===== src/rtl/nand_cpu_pkg.sv =====
// Shared CPU types: datapath width, register address width and the writeback queue entry.
package nand_cpu_pkg;

    localparam int DATA_WIDTH = 16;
    localparam int RF_AW      = $clog2(DATA_WIDTH);
    localparam int WB_DEPTH   = 4;

    typedef struct packed {
        logic                  wr;
        logic [RF_AW-1:0]      addr;
        logic [DATA_WIDTH-1:0] data;
        logic                  ps_wr;
        logic                  ps;
    } wb_entry_t;

endpackage


===== src/rtl/regfile_write_ifc.sv =====
// Register-file write port: one GPR write and one predicate/status write per cycle.
interface regfile_write_ifc;
    import nand_cpu_pkg::*;

    logic                  write;
    logic [DATA_WIDTH-1:0] rw;
    logic [RF_AW-1:0]      rw_addr;
    logic                  ps_write;
    logic                  ps;

    modport out  (output write, rw, rw_addr, ps_write, ps);
    modport sink (input  write, rw, rw_addr, ps_write, ps);
endinterface


===== src/rtl/wb_queue.sv =====
// In-order registered FIFO of writeback entries; exposes every slot and its age rank for lookups.
module wb_queue
    import nand_cpu_pkg::*;
#(
    parameter  int DEPTH = WB_DEPTH,
    localparam int PW    = $clog2(DEPTH),
    localparam int CW    = PW + 1
) (
    input  logic            clk,
    input  logic            rst,
    input  logic            push,
    input  wb_entry_t       push_entry,
    input  logic            pop,
    output logic [CW-1:0]   count,
    output wb_entry_t       head,
    output wb_entry_t       slots   [DEPTH],
    output logic [PW-1:0]   age_idx [DEPTH],
    output logic [DEPTH-1:0] age_vld
);

    localparam logic [CW-1:0] FULL = CW'(DEPTH);

    wb_entry_t     mem_q [DEPTH];
    wb_entry_t     mem_d [DEPTH];
    logic [PW-1:0] rd_ptr_q, rd_ptr_d;
    logic [PW-1:0] wr_ptr_q, wr_ptr_d;
    logic [CW-1:0] count_q, count_d;
    logic          do_pop;
    logic          do_push;

    // A full queue can still take a push when the head leaves in the same cycle.
    assign do_pop  = pop && (count_q != '0);
    assign do_push = push && ((count_q != FULL) || do_pop);

    always_comb begin
        mem_d    = mem_q;
        rd_ptr_d = rd_ptr_q;
        wr_ptr_d = wr_ptr_q;
        count_d  = count_q;
        if (do_push) begin
            mem_d[wr_ptr_q] = push_entry;
            wr_ptr_d        = wr_ptr_q + 1'b1;
        end
        if (do_pop) begin
            rd_ptr_d = rd_ptr_q + 1'b1;
        end
        case ({do_push, do_pop})
            2'b10:   count_d = count_q + 1'b1;
            2'b01:   count_d = count_q - 1'b1;
            default: count_d = count_q;
        endcase
    end

    always_ff @(posedge clk or posedge rst) begin
        if (rst) begin
            rd_ptr_q <= '0;
            wr_ptr_q <= '0;
            count_q  <= '0;
        end else begin
            rd_ptr_q <= rd_ptr_d;
            wr_ptr_q <= wr_ptr_d;
            count_q  <= count_d;
        end
    end

    // Payload storage is qualified by count, so it needs no reset.
    always_ff @(posedge clk) begin
        mem_q <= mem_d;
    end

    always_comb begin
        for (int i = 0; i < DEPTH; i++) begin
            age_idx[i] = rd_ptr_q + PW'(i);
            age_vld[i] = CW'(i) < count_q;
        end
    end

    assign count = count_q;
    assign head  = mem_q[rd_ptr_q];
    assign slots = mem_q;

endmodule


===== src/rtl/regfile_writeback.sv =====
// Writeback queue feeding the register file, with youngest-first forwarding of pending writes.
module regfile_writeback
    import nand_cpu_pkg::*;
#(
    parameter  int DEPTH = WB_DEPTH,
    parameter  int AW    = RF_AW,
    localparam int CW    = $clog2(DEPTH) + 1
) (
    input  logic                  clk,
    input  logic                  rst,
    input  logic                  in_valid,
    output logic                  in_ready,
    input  logic                  in_write,
    input  logic [DATA_WIDTH-1:0] in_rw,
    input  logic [AW-1:0]         in_rw_addr,
    input  logic                  in_ps_write,
    input  logic                  in_ps,
    input  logic                  hold,
    regfile_write_ifc.out         w,
    input  logic [AW-1:0]         rt_addr,
    output logic                  fwd_ra_hit,
    output logic [DATA_WIDTH-1:0] fwd_ra,
    output logic                  fwd_rt_hit,
    output logic [DATA_WIDTH-1:0] fwd_rt,
    output logic                  fwd_ps_hit,
    output logic                  fwd_ps,
    output logic                  empty,
    output logic [CW-1:0]         count
);

    localparam int PW = $clog2(DEPTH);

    wb_entry_t        push_entry;
    wb_entry_t        head;
    wb_entry_t        w_entry;
    wb_entry_t        scan;
    wb_entry_t        slots   [DEPTH];
    logic [PW-1:0]    age_idx [DEPTH];
    logic [DEPTH-1:0] age_vld;
    logic             push;
    logic             drain;

    assign in_ready = (count != CW'(DEPTH)) || !hold;
    assign drain    = (count != '0) && !hold;
    assign empty    = (count == '0);

    // Beats that write nothing are accepted but never occupy a slot.
    assign push = in_valid && in_ready && (in_write || in_ps_write);

    always_comb begin
        push_entry       = '0;
        push_entry.wr    = in_write;
        push_entry.addr  = in_rw_addr;
        push_entry.data  = in_rw;
        push_entry.ps_wr = in_ps_write;
        push_entry.ps    = in_ps;
    end

    wb_queue #(.DEPTH(DEPTH)) u_queue (
        .clk        (clk),
        .rst        (rst),
        .push       (push),
        .push_entry (push_entry),
        .pop        (drain),
        .count      (count),
        .head       (head),
        .slots      (slots),
        .age_idx    (age_idx),
        .age_vld    (age_vld)
    );

    assign w_entry    = drain ? head : '0;
    assign w.write    = w_entry.wr;
    assign w.rw       = w_entry.data;
    assign w.rw_addr  = w_entry.addr;
    assign w.ps_write = w_entry.ps_wr;
    assign w.ps       = w_entry.ps;

    // Walk oldest to youngest so the last match, the youngest, wins.
    always_comb begin
        scan       = '0;
        fwd_ra_hit = 1'b0;
        fwd_ra     = '0;
        fwd_rt_hit = 1'b0;
        fwd_rt     = '0;
        fwd_ps_hit = 1'b0;
        fwd_ps     = 1'b0;
        for (int i = 0; i < DEPTH; i++) begin
            scan = slots[age_idx[i]];
            if (age_vld[i]) begin
                if (scan.wr && (scan.addr == '0)) begin
                    fwd_ra_hit = 1'b1;
                    fwd_ra     = scan.data;
                end
                if (scan.wr && (scan.addr == rt_addr)) begin
                    fwd_rt_hit = 1'b1;
                    fwd_rt     = scan.data;
                end
                if (scan.ps_wr) begin
                    fwd_ps_hit = 1'b1;
                    fwd_ps     = scan.ps;
                end
            end
        end
    end

endmodule


===== src/flat_wrapper.sv =====
// flat-port wrapper written by rule: the top's interface ports become plain ports
module regfile_writeback_flat import nand_cpu_pkg::*;
#(
    parameter  int DEPTH = WB_DEPTH,
    parameter  int AW    = RF_AW,
    localparam int CW    = $clog2(DEPTH) + 1
)
  (clk, rst, in_valid, in_ready, in_write, in_rw, in_rw_addr, in_ps_write, in_ps, hold, rt_addr, fwd_ra_hit, fwd_ra, fwd_rt_hit, fwd_rt, fwd_ps_hit, fwd_ps, empty, count, w_write, w_rw, w_rw_addr, w_ps_write, w_ps);
  regfile_write_ifc w_i ();
  input  logic clk;
  input  logic rst;
  input  logic in_valid;
  output logic in_ready;
  input  logic in_write;
  input  logic [DATA_WIDTH-1:0] in_rw;
  input  logic [AW-1:0] in_rw_addr;
  input  logic in_ps_write;
  input  logic in_ps;
  input  logic hold;
  input  logic [AW-1:0] rt_addr;
  output logic fwd_ra_hit;
  output logic [DATA_WIDTH-1:0] fwd_ra;
  output logic fwd_rt_hit;
  output logic [DATA_WIDTH-1:0] fwd_rt;
  output logic fwd_ps_hit;
  output logic fwd_ps;
  output logic empty;
  output logic [CW-1:0] count;
  output wire logic [$bits(w_i.write)-1:0] w_write;
  output wire logic [$bits(w_i.rw)-1:0] w_rw;
  output wire logic [$bits(w_i.rw_addr)-1:0] w_rw_addr;
  output wire logic [$bits(w_i.ps_write)-1:0] w_ps_write;
  output wire logic [$bits(w_i.ps)-1:0] w_ps;
  assign w_write = w_i.write;
  assign w_rw = w_i.rw;
  assign w_rw_addr = w_i.rw_addr;
  assign w_ps_write = w_i.ps_write;
  assign w_ps = w_i.ps;
  regfile_writeback #(.DEPTH(DEPTH), .AW(AW)) u_core (.clk(clk), .rst(rst), .in_valid(in_valid), .in_ready(in_ready), .in_write(in_write), .in_rw(in_rw), .in_rw_addr(in_rw_addr), .in_ps_write(in_ps_write), .in_ps(in_ps), .hold(hold), .w(w_i), .rt_addr(rt_addr), .fwd_ra_hit(fwd_ra_hit), .fwd_ra(fwd_ra), .fwd_rt_hit(fwd_rt_hit), .fwd_rt(fwd_rt), .fwd_ps_hit(fwd_ps_hit), .fwd_ps(fwd_ps), .empty(empty), .count(count));
endmodule

===== config.mk =====
export PLATFORM = asap7
export DESIGN_NAME = regfile_writeback_flat
export DESIGN_NICKNAME = d
export VERILOG_FILES = /design/src/rtl/nand_cpu_pkg.sv /design/src/rtl/regfile_write_ifc.sv /design/src/rtl/wb_queue.sv /design/src/rtl/regfile_writeback.sv /design/src/flat_wrapper.sv
export SDC_FILE = /design/constraint.sdc
export NUM_CORES = 1
export LEC_CHECK = 0
export ABC_AREA = 1
export BUFFER_PORTS_ARGS = -buffer_cell BUFx2_ASAP7_75t_R
export CAP_MARGIN = 25
export CORE_MARGIN = 1.2
export CORE_UTILIZATION = 55
export CORNER = TC
export DETAILED_ROUTE_END_ITERATION = 16
export HOLD_SLACK_MARGIN = 3.0
export PLACE_DENSITY = 0.8
export SYNTH_ARGS = -nofsm -noshare
export SYNTH_HDL_FRONTEND = slang
export SYNTH_SLANG_ARGS = --single-unit

===== constraint.sdc =====
# times in ps, capacitances in fF
create_clock -name clk -period 320 [get_ports clk]
set_input_delay 16 -clock clk [delete_from_list [all_inputs] [get_ports clk]]
set_output_delay 16 -clock clk [all_outputs]
set_load 2 [all_outputs]

==> results of run 1 <==
## repair_timing
action | 4_1_cts | 5_1_grt
pin swaps | 4 | 37
cloned | 5 | 14
endpoints found under the hold margin | 98 | 0
hold buffers | 64 | 0
setup buffers | 4 | 22
resized for setup | 69 | 137
endpoints found under the setup margin | 65 | 135
## state kept, by name (all words and copies together) (netlist names)
signal	flops
u_core.u_queue.slots	92
u_core.u_queue.count	3
u_core.u_queue.rd_ptr_q	2
u_core.u_queue.wr_ptr_q	2
## layer usage
layer	vias to the layer above	GRT usage (%)	part of all wire, %
M1	4519	-	-
M2	6202	29.4	37
M3	808	21.7	48
M4	87	2.72	12
M5	2	1.90	2.4
M6	0	0	0
M7	-	0	0
## critical path, stage by stage, from the launching register on
cell	delay, ps
DFFASRHQNx1	83
BUFx6f	33
XNOR2x2	46
BUFx6f	25
OAI21x1	8
AND2x2	25
XOR2x2	31
NOR2x2	16
BUFx6f	28
AOI211x1	29
OAI21x1	24
NAND2x2	10
BUFx2	22
## synthesized netlist by cell type, drive strengths merged
library cell,instances
NOR2,174
NAND2,171
AO21,160
AND2,111
OAI21,106
DFFHQN,92
BUF,89
OA21,71
INV,62
NOR3,49
AOI21,42
AND3,22
AOI211,16
XOR2,11
OR3,8
DFFASRHQN,7
NAND3,6
AOI22,1
OA211,1
OR2,1
OR4,1
TIEHI,1
XNOR2,1
## power groups by stage
stage          Clock [W]  Sequential [W]  Combinational, W
3_3_place_gp           0        0.000848           0.00398
2_1_floorplan          0        0.000834           0.00319
6_report        0.000264        0.000863           0.00444
5_1_grt         0.000271        0.000872           0.00461
3_5_place_dp           0        0.000851           0.00402
4_1_cts         0.000261        0.000837           0.00418
## per-stage QoR
| stage | setup WS [ps] | area [um2] | hold WS [ps] |
|---|---|---|---|
| 2_1_floorplan | -36.8 | 141 | 9.58 |
| 3_3_place_gp | -57.8 | 157 | 30.4 |
| 3_5_place_dp | -62.8 | 157 | 31.7 |
| 4_1_cts | -137 | 168 | 3.92 |
| 5_1_grt | -160 | 177 | 2.96 |
| 6_report | -150 | 177 | 4.69 |
## kinds of logic after synthesis
group,Yosys count,share of synthesized area (%)
XOR/XNOR,12,1.39
other,1,0.0316
AND/OR/NAND/NOR,543,38.6
flip-flops,99,21.3
AO/OA/AOI/OAI,397,30.0
buffers and inverters,151,8.63
## cell type report
cell class / instances / area (um2) / area share [%]
Multi-Input combinational cell: 952 / 102 / 57.8
Timing Repair Buffer: 356 / 35.8 / 20.3
Sequential cell: 99 / 29.5 / 16.7
Tap cell: 116 / 3.38 / 1.91
Inverter: 62 / 3.02 / 1.71
Clock buffer: 13 / 2.07 / 1.17
Tie cell: 7 / 0.306 / 0.173
Clock inverter: 3 / 0.262 / 0.148
Timing Repair inverter: 2 / 0.219 / 0.124
## worst paths after layout
kind                                            start  slack, ps  cells after the start                          to
hold reg to reg               u_core.u_queue.slots[9]         68                      2     u_core.u_queue.slots[9]
setup reg to reg              u_core.u_queue.count[1]        -23                     11    u_core.u_queue.slots[33]
max in group asynchronous                         rst        286                      6  u_core.u_queue.rd_ptr_q[1]
min in group asynchronous                         rst         14                      6     u_core.u_queue.count[0]
setup / recovery           u_core.u_queue.rd_ptr_q[0]       -150                     12                   fwd_rt[8]
hold / removal                          in_rw_addr[2]          5                      4    u_core.u_queue.slots[43]
==> impl_results.md, run 1 <==
* Worst VDD drop at 0.0138 V
* Switching Fraction at between 40% and 50%
* Grt ovf at 0
* Insertion delay to the later sink of the worst-skew pair at ~66 ps
* Clock power share at roughly 4.7%
* Die width at about 18 um
* Largest net degree at the start of global routing at roughly 50
* Area grow syn2layout at 27.7%
* TNS Setup at -7282 ps
* GRT Util Overall at between 10% and 20%
* Drt pass-1 iters at 4
* Mapped Avg Cell Area at roughly 0.12 um2
* Critical path class: reg2out
* Effective utilization at floorplan at 55.9%
* Leading cell type in the layout, fill and taps excluded: NOR2x1
* Critical path arrival at roughly 450 ps
* First-pass GRT wire length at approximately 5100 um
* Mapped Area at approximately 140 um2
* Crit path required time at 304 ps
* Vias in the first global route at between 10000 and 15000
* # setup viols final at ~110
* Clock root buffer: BUFx4
* Yosys reg bits at 99
* Flop pwr share at about 16%
* Ranking of synthesized cells by area: DFFHQNx1, NOR2x1, AO21x1, NAND2x1, OAI21x1
* Fin util at between 70% and 80%
* Worst-path clk slew at approximately 34 ps
* Tmin final at between 400 and 500 ps
* Crit-path max FO at 16
* Number of distinct library cells after synthesis at 33
* Placer Congestion at approximately 0.61
* Die ar. at 334 um2
* DP Wirelength at 2480 um
* Via density at approximately 7.2
* Combinational share of power at around four fifths
* DRC violations left at 0
* Fin crit share at 147%
* Total Power at approximately 0.0056 W
* Critical Path Sink Type: primary output
* # diodes at 0
* Pwr dens at around 32000 mW/mm2
* Leak Pwr at ~170 nW
* Routed length per instance at ~2.2 um
* Top-level port count at between 90 and 100
* Max cap viols at 0
* Yosys top cell by area: DFFHQNx1
* Outcome: complete, but fails checks
* Layout net count at 1520
* M2 WL at 1340 um
* Share of layout cells above drive strength 1 at 46.8%
* Non-Filler Instances at between 1500 and 2000
* H-tree depth at 3
* Worst Skew at 4.59 ps
* Die Y at 18.3 um
* Final slew viol count at 0
* Final WL at ~3600 um
* Type of the worst min-delay path: in2reg
* Top cell type's share of synthesized area at between 15 and 20%
* Fill cells at about 1100
* Final worst slack at -150 ps
* Fmax at around 2.1 GHz
* Total number of vias at ~12000
* Clock tree sinks at just under 100
* Slew HR at 63.6%
* Synth Warn # at 1
* Internal at between 0.002 and 0.003 W
* CTS Buf Count at 9
* Core ar. at 248 um2
* M3 WL at between 1500 and 2000 um
* Iter 0 DRT Violations at 195
* Worst-margin pin slew at around 120 ps
* Row Count at 58
* RSZ-0062 raised after global routing: yes
* I/O Buffers at 94
* Fin. Hold Viols at 0
* Net switching power at 0.00269 W
* Post-synthesis sequential area ratio at between 20% and 30%
* Commonest non-fill, non-tap cells in the layout: NOR2x1, BUFx2, AO21x1
* Dpl cells at roughly 1500
* CTS Buffer Depth at 2
* Mapped Cells at 1203
* DR WL M4 at between 400 and 500 um
* CP Launch Type: register
* Failing checks: setup timing
* Final ANT Viol Nets at 0
* CTS tree: done
No activity file was read; power rests on OpenSTA's default activity.
==> run 2: changes to the inputs <==
--- a/config.mk
+++ b/config.mk
@@ -8,7 +8,6 @@
 export ABC_AREA = 1
 export BUFFER_PORTS_ARGS = -buffer_cell BUFx2_ASAP7_75t_R
 export CAP_MARGIN = 25
-export CORE_MARGIN = 1.2
 export CORE_UTILIZATION = 55
 export CORNER = TC
 export DETAILED_ROUTE_END_ITERATION = 16
==> impl_results.md, run 2 (synthesized netlist as in run 1, its figures left out) <==
* Outcome: complete, but fails checks (unchanged)
* Failing checks: setup timing (unchanged)
* Clock root buffer: BUFx4 (unchanged)
* Core ar. at 248 um2 (unchanged)
* Total number of vias at 11700 (was 11600)
* Worst R2R Path Depth at 10 (was 11)
* Area grow syn2layout at 27.3% (was 27.7%)
* Top-level port count at 95 (unchanged)
* Share of layout cells above drive strength 1 at 47.0% (was 46.8%)
* Hold path cells at 4 (unchanged)
* Leading cell type in the layout, fill and taps excluded: NOR2x1 (unchanged)
* Non-Filler Instances at 1611 (was 1610)
* Worst-path clk slew at 27 ps (was 34 ps)
* Pwr dens at 31600 mW/mm2 (was 31500 mW/mm2)
* # diodes at 0 (unchanged)
* DP Wirelength at 2510 um (was 2480 um)
* Crit-path max FO at 11 (was 16)
* CTS Buffer Depth at 2 (unchanged)
* H-tree depth at 3 (unchanged)
* RSZ-0062 raised after global routing: yes (unchanged)
* Via density at 7.28 (was 7.22)
* Die width at 17.9 um (was 18.3 um)
* Critical Path Sink Type: primary output (unchanged)
* First-pass GRT wire length at 5120 um (was 5100 um)
* Worst Skew at 5.10 ps (was 4.59 ps)
* Tmin final at 460 ps (was 470 ps)
* DRC violations left at 0 (unchanged)
* CP most frequent cell: NOR2x1 (was BUFx6f)
* FF-to-FF setup slack at -13 ps (was -23 ps)
* Effective utilization at floorplan at 55.9% (unchanged)
* CTS Buf Count at 9 (unchanged)
* Fill cells at 1101 (was 1112)
* Final WL at 3570 um (about the same)
* Insertion delay to the later sink of the worst-skew pair at 66 ps (about the same)
* Critical path arrival at 444 ps (was 454 ps)
* Dpl cells at 1496 (was 1490)
* Routed length per instance at 2.22 um (about the same)
* Final slew viol count at 0 (unchanged)
* CP Launch Type: register (unchanged)
* Type of the worst min-delay path: in2reg (unchanged)
* Fin. Hold Viols at 0 (unchanged)
* Drt pass-1 iters at 4 (unchanged)
* Cell family with most CP delay: simple AND/OR/NAND/NOR gates (was buffers and inverters)
* Max cap viols at 0 (unchanged)
* WP buf/inv at 5 (was 4)
* Vias in the first global route at 10100 (about the same)
* Crit path required time at 304 ps (about the same)
* Placer Congestion at 0.625 (was 0.610)
* Layout net count at 1522 (was 1520)
* Final ANT Viol Nets at 0 (unchanged)
* Crit path largest cell delay at 71 ps (was 83 ps)
* Max reg flops at 92 (unchanged)
* Critical path class: reg2out (unchanged)
* I/O Buffers at 94 (unchanged)
* Leak Pwr at 171 nW (was 173 nW)
* Row Count at 58 (unchanged)
* Worst hold endpoint: u_core.u_queue.slots[51] (was u_core.u_queue.slots[43])
* Fin util at 71.1% (was 71.3%)
* RR Endpoint: u_core.u_queue.slots[28] (was u_core.u_queue.slots[33])
* Ordered cell list for the critical path: BUFx10 -> INVx8 -> NOR2x1 -> NOR2x1 -> AND2x2 -> OAI21x1 -> NAND2x1 -> INVx2 -> NAND2x2 -> BUFx6f -> NOR3x1 -> NOR2x1 -> OAI21x1 -> NAND2x2 -> BUFx2 (was BUFx6f -> XNOR2x2 -> BUFx6f -> OAI21x1 -> AND2x2 -> XOR2x2 -> NOR2x2 -> BUFx6f -> AOI211x1 -> OAI21x1 -> NAND2x2 -> BUFx2)
* GRT Util Overall at 12.2% (was 11.5%)
* Die Y at 17.9 um (was 18.3 um)
* Commonest non-fill, non-tap cells in the layout: NOR2x1, BUFx3, AO21x1 (was NOR2x1, BUFx2, AO21x1)
* Fmax at 2.17 GHz (was 2.13 GHz)
* Min-Delay Startpoint: in_rw[3] (was in_rw_addr[2])
* Grt ovf at 0 (unchanged)
* Reg2Reg Launch Point: u_core.u_queue.count[1] (unchanged)
* Largest net degree at the start of global routing at 49 (unchanged)
* Die ar. at 319 um2 (was 334 um2)
* # setup viols final at 130 (was 105)
* Clock tree sinks at 99 (unchanged)
* CTS tree: done (unchanged)
* Iter 0 DRT Violations at 194 (was 195)
* Slew HR at 67.0% (was 63.6%)
* Worst VDD drop at 0.0132 V (was 0.0138 V)
* Total Power at 0.00557 W (about the same)
* Worst-margin pin slew at 106 ps (was 117 ps)
* Final worst slack at -140 ps (was -150 ps)
* Fin crit share at 144% (was 147%)
* Fin Hold WS at 5.03 ps (was 4.69 ps)
* Slowest CP cell: DFFASRHQNx1 (unchanged)
run 2: area by class of cell:
type                    instances  area, um2  share of cell area [%]
repair buffers                359       35.7                    20.3
well taps                     116       3.38                    1.92
flip-flops and latches         99       29.5                    16.7
tie cells                       7      0.306                   0.174
repair inverters                1     0.0583                  0.0331
clock buffers                  15       1.94                    1.10
inverters                      62       3.02                    1.71
multi-input cells             952        102                    58.1
run 2: worst max path at each step:
| stage | from | cells past startpoint | to | slack (ps) |
|---|---|---|---|---|
| finish | u_core.u_queue.rd_ptr_q[0] | 15 | fwd_rt[7] | -140 |
| global placement | u_core.u_queue.rd_ptr_q[0] | 14 | fwd_rt[7] | -58 |
| floorplan | u_core.u_queue.rd_ptr_q[0] | 12 | fwd_rt[10] | -37 |
| detailed placement | u_core.u_queue.rd_ptr_q[0] | 14 | fwd_rt[11] | -63 |
| CTS | u_core.u_queue.rd_ptr_q[0] | 15 | fwd_rt[1] | -130 |
| global route | u_core.u_queue.rd_ptr_q[0] | 15 | fwd_rt[7] | -152 |
run 2: power breakdown:
part	switching, W	internal, W	total (W)	leakage, nW
logic	0.00239	0.00208	0.00447	147
registers	0.000186	0.000679	0.000865	22.1
clock network	0.000119	0.000112	0.000232	2.51
total	0.00270	0.00287	0.00557	171
run 2: layer usage:
layer | wire length (um) | share of wire, % | vias up | GRT usage, %
M2 | 1330 | 37 | 6256 | 31.7
M7 | 0 | 0 | - | 0
M5 | 77 | 2.2 | 2 | 2.11
M3 | 1710 | 48 | 862 | 23.0
M6 | 0 | 0 | 0 | 0
M4 | 450 | 13 | 89 | 2.71
M1 | - | - | 4521 | -
run 2: what timing repair did:
| action | CTS | global route |
|---|---|---|
| pin swaps | 30 | 21 |
| setup buffers | 10 | 9 |
| hold buffers | 63 | 2 |
| hold endpoints to repair | 98 | 2 |
| gates cloned | 3 | 13 |
| resized for setup | 101 | 99 |
| setup endpoints to repair | 68 | 119 |
run 2: per-stage QoR:
stage	instance area (um2)	setup TNS, ps	setup slack (ps)
final	176	-6725	-140
after global routing	176	-7888	-152
after floorplan	141	-1080	-36.8
after CTS	170	-5944	-130
after global placement	158	-2095	-58.0
after detailed placement	158	-2309	-63.1
run 2: tightest hold or removal path: cells and delay by family:
family | cells | cell delay, ps
compound gates | 1 | 17
buf+inv | 2 | 35
simple gates | 1 | 17
==> run 3: changes to the inputs <==
--- a/config.mk
+++ b/config.mk
@@ -12,7 +12,7 @@
 export CORNER = TC
 export DETAILED_ROUTE_END_ITERATION = 16
 export HOLD_SLACK_MARGIN = 3.0
-export PLACE_DENSITY = 0.8
+export PLACE_DENSITY = 0.79
 export SYNTH_ARGS = -nofsm -noshare
 export SYNTH_HDL_FRONTEND = slang
 export SYNTH_SLANG_ARGS = --single-unit
==> impl_results.md, run 3 (synthesized netlist as in run 1, its figures left out) <==
* RSZ-0062 raised after global routing: yes (unchanged)
* Internal at 0.00310 W (was 0.00287 W)
* Clock tree sinks at 99 (unchanged)
* Type of the worst min-delay path: in2reg (unchanged)
* CTS tree: done (unchanged)
* Critical path class: reg2out (unchanged)
* Core ar. at 248 um2 (unchanged)
* H-tree depth at 3 (unchanged)
* Clock power share at 4.4% (was 4.2%)
* Drt pass-1 iters at 6 (was 4)
* # setup viols final at 154 (was 130)
* Final slew viol count at 0 (unchanged)
* Top-level port count at 95 (unchanged)
* Non-Filler Instances at 1648 (was 1611)
* Worst-margin pin slew at 109 ps (was 106 ps)
* Flop pwr share at 14.9% (was 15.5%)
* Insertion delay to the later sink of the worst-skew pair at 66 ps (about the same)
* Area grow syn2layout at 34.4% (was 27.3%)
* Fin. Hold Viols at 0 (unchanged)
* Vias in the first global route at 10800 (was 10100)
* Placer Congestion at 0.612 (was 0.625)
* GRT Util Overall at 13.6% (was 12.2%)
* Fmax at 2.13 GHz (was 2.17 GHz)
* Commonest non-fill, non-tap cells in the layout: BUFx3, AO21x1, NOR2x1 (was NOR2x1, BUFx3, AO21x1)
* Die Y at 17.9 um (unchanged)
* DP Wirelength at 2580 um (was 2510 um)
* DRC violations left at 0 (unchanged)
* Net switching power at 0.00287 W (was 0.00270 W)
* I/O Buffers at 94 (unchanged)
* Grt ovf at 0 (unchanged)
* Crit path launch: u_core.u_queue.rd_ptr_q[0] (unchanged)
* Dpl cells at 1518 (was 1496)
* Effective utilization at floorplan at 55.9% (unchanged)
* Die ar. at 319 um2 (unchanged)
* Worst VDD drop at 0.0139 V (was 0.0132 V)
* Switching Fraction at 48.0% (was 48.5%)
* M3 usage at 27.8% (was 23.0%)
* Final worst slack at -149 ps (was -140 ps)
* Grt peak-use layer: M2 (unchanged)
* CTS Buf Count at 9 (unchanged)
* Clock root buffer: BUFx4 (unchanged)
* Share of layout cells above drive strength 1 at 51.7% (was 47.0%)
* Crit-path max FO at 7 (was 11)
* Row Count at 58 (unchanged)
* GR Layer Usage M2 at 33.1% (was 31.7%)
* Failing checks: setup timing (unchanged)
* Combinational share of power at 80.8% (was 80.3%)
* Critical Path Sink Type: primary output (unchanged)
* CTS Buffer Depth at 2 (unchanged)
* Worst-path clk slew at 33 ps (was 27 ps)
* Total number of vias at 12500 (was 11700)
* Worst Skew at 4.27 ps (was 5.10 ps)
* Outcome: complete, but fails checks (unchanged)
* Layout net count at 1558 (was 1522)
* TNS Setup at -10021 ps (was -6725 ps)
* # diodes at 0 (unchanged)
* Leak Pwr at 188 nW (was 171 nW)
* Min-Delay Startpoint: in_rw_addr[1] (was in_rw[3])
* First-pass GRT wire length at 5650 um (was 5120 um)
* Leading cell type in the layout, fill and taps excluded: BUFx3 (was NOR2x1)
* Routed length per instance at 2.46 um (was 2.22 um)
* Pwr dens at 32100 mW/mm2 (was 31600 mW/mm2)
* Crit path required time at 304 ps (about the same)
* Fin crit share at 147% (was 144%)
* Grt M4 use at 3.08% (was 2.71%)
* Max cap viols at 0 (unchanged)
* Critical path arrival at 453 ps (was 444 ps)
* Max reg flops at 92 (unchanged)
* Via density at 7.59 (was 7.28)
* CP Launch Type: register (unchanged)
* Slew HR at 66.0% (was 67.0%)
* Final WL at 4060 um (was 3570 um)
* Tmin final at 469 ps (was 460 ps)
* Largest net degree at the start of global routing at 33 (was 49)
* Reg2Reg Launch Point: u_core.u_queue.count[1] (unchanged)
* Final ANT Viol Nets at 0 (unchanged)
* Die width at 17.9 um (unchanged)
* Iter 0 DRT Violations at 191 (was 194)
==> run 3: cell count changes in the layout (fill, tap and decap cells not counted), sizes merged <==
| cell | before | now |
|---|---|---|
| BUF | 374 | 410 |
| INV | 63 | 64 |
==> run 3: layout make-up <==
| class | count | area, um2 |
|---|---|---|
| tap | 116 | 3.38 |
| timing repair inverter | 1 | 0.102 |
| clock buffer | 15 | 2.22 |
| fill | 971 | 61.6 |
| clock inverter | 1 | 0.0729 |
| tie | 7 | 0.306 |
| inverter | 62 | 3.03 |
| timing repair buffer | 395 | 42.3 |
| sequential | 99 | 29.5 |
| multi-input combinational | 952 | 105 |
==> run 3: final timing paths <==
kind,depth (start not counted),end,slack [ps]
setup / recovery,14,fwd_rt[10],-149
hold / removal,4,u_core.u_queue.slots[42],6
setup reg to reg,12,u_core.u_queue.slots[18],-45
hold reg to reg,2,u_core.u_queue.slots[12],68
max in group asynchronous,6,u_core.u_queue.wr_ptr_q[0],283
min in group asynchronous,6,u_core.u_queue.rd_ptr_q[0],17
==> run 3: worst max-delay path, stage by stage (launching register included) <==
cell         delay [ps]
DFFASRHQNx1          78
BUFx6f               35
BUFx12f              23
NAND2x2              11
OAI21x1              20
NAND2x1              20
AND2x2               27
AOI21x1              18
NAND2x2              31
BUFx6f               30
NOR3x1               17
NOR2x1               16
OAI21x1              17
NAND2x2              15
BUFx3                19
==> run 3: stage by stage <==
step                      total power, W  setup WS (ps)  hold WS, ps  cell area, um2  util, %
final                            0.00597           -149         6.34             186     75.1
after global routing             0.00612           -160         5.62             186     75.1
after CTS                        0.00561           -135         3.31             179     72.2
after detailed placement         0.00499          -65.6         33.3             161     64.9
after global placement           0.00493          -61.0         32.6             161     64.9
after floorplan                  0.00403          -36.8         9.58             141        -
==> run 3: power groups by stage <==
| stage | registers [W] | logic (W) | clock network, W |
|---|---|---|---|
| floorplan | 0.000834 | 0.00319 | 0 |
| global placement | 0.000846 | 0.00409 | 0 |
| detailed placement | 0.000850 | 0.00414 | 0 |
| CTS | 0.000842 | 0.00452 | 0.000255 |
| global route | 0.000893 | 0.00496 | 0.000264 |
| finish | 0.000887 | 0.00482 | 0.000260 |
==> run 3: repair_timing <==
action	4_1_cts	5_1_grt
setup endpoints to repair	150	156
setup buffers	24	19
resized for setup	218	110
hold buffers	58	0
pin swaps	55	45
gates cloned	20	7
hold endpoints to repair	93	0
==> run 3: layer usage <==
layer	vias to the layer above	wire (um)
M1	4593	-
M2	6726	1370
M3	1079	2040
M4	104	558
M5	0	85
M6	0	0
M7	-	0
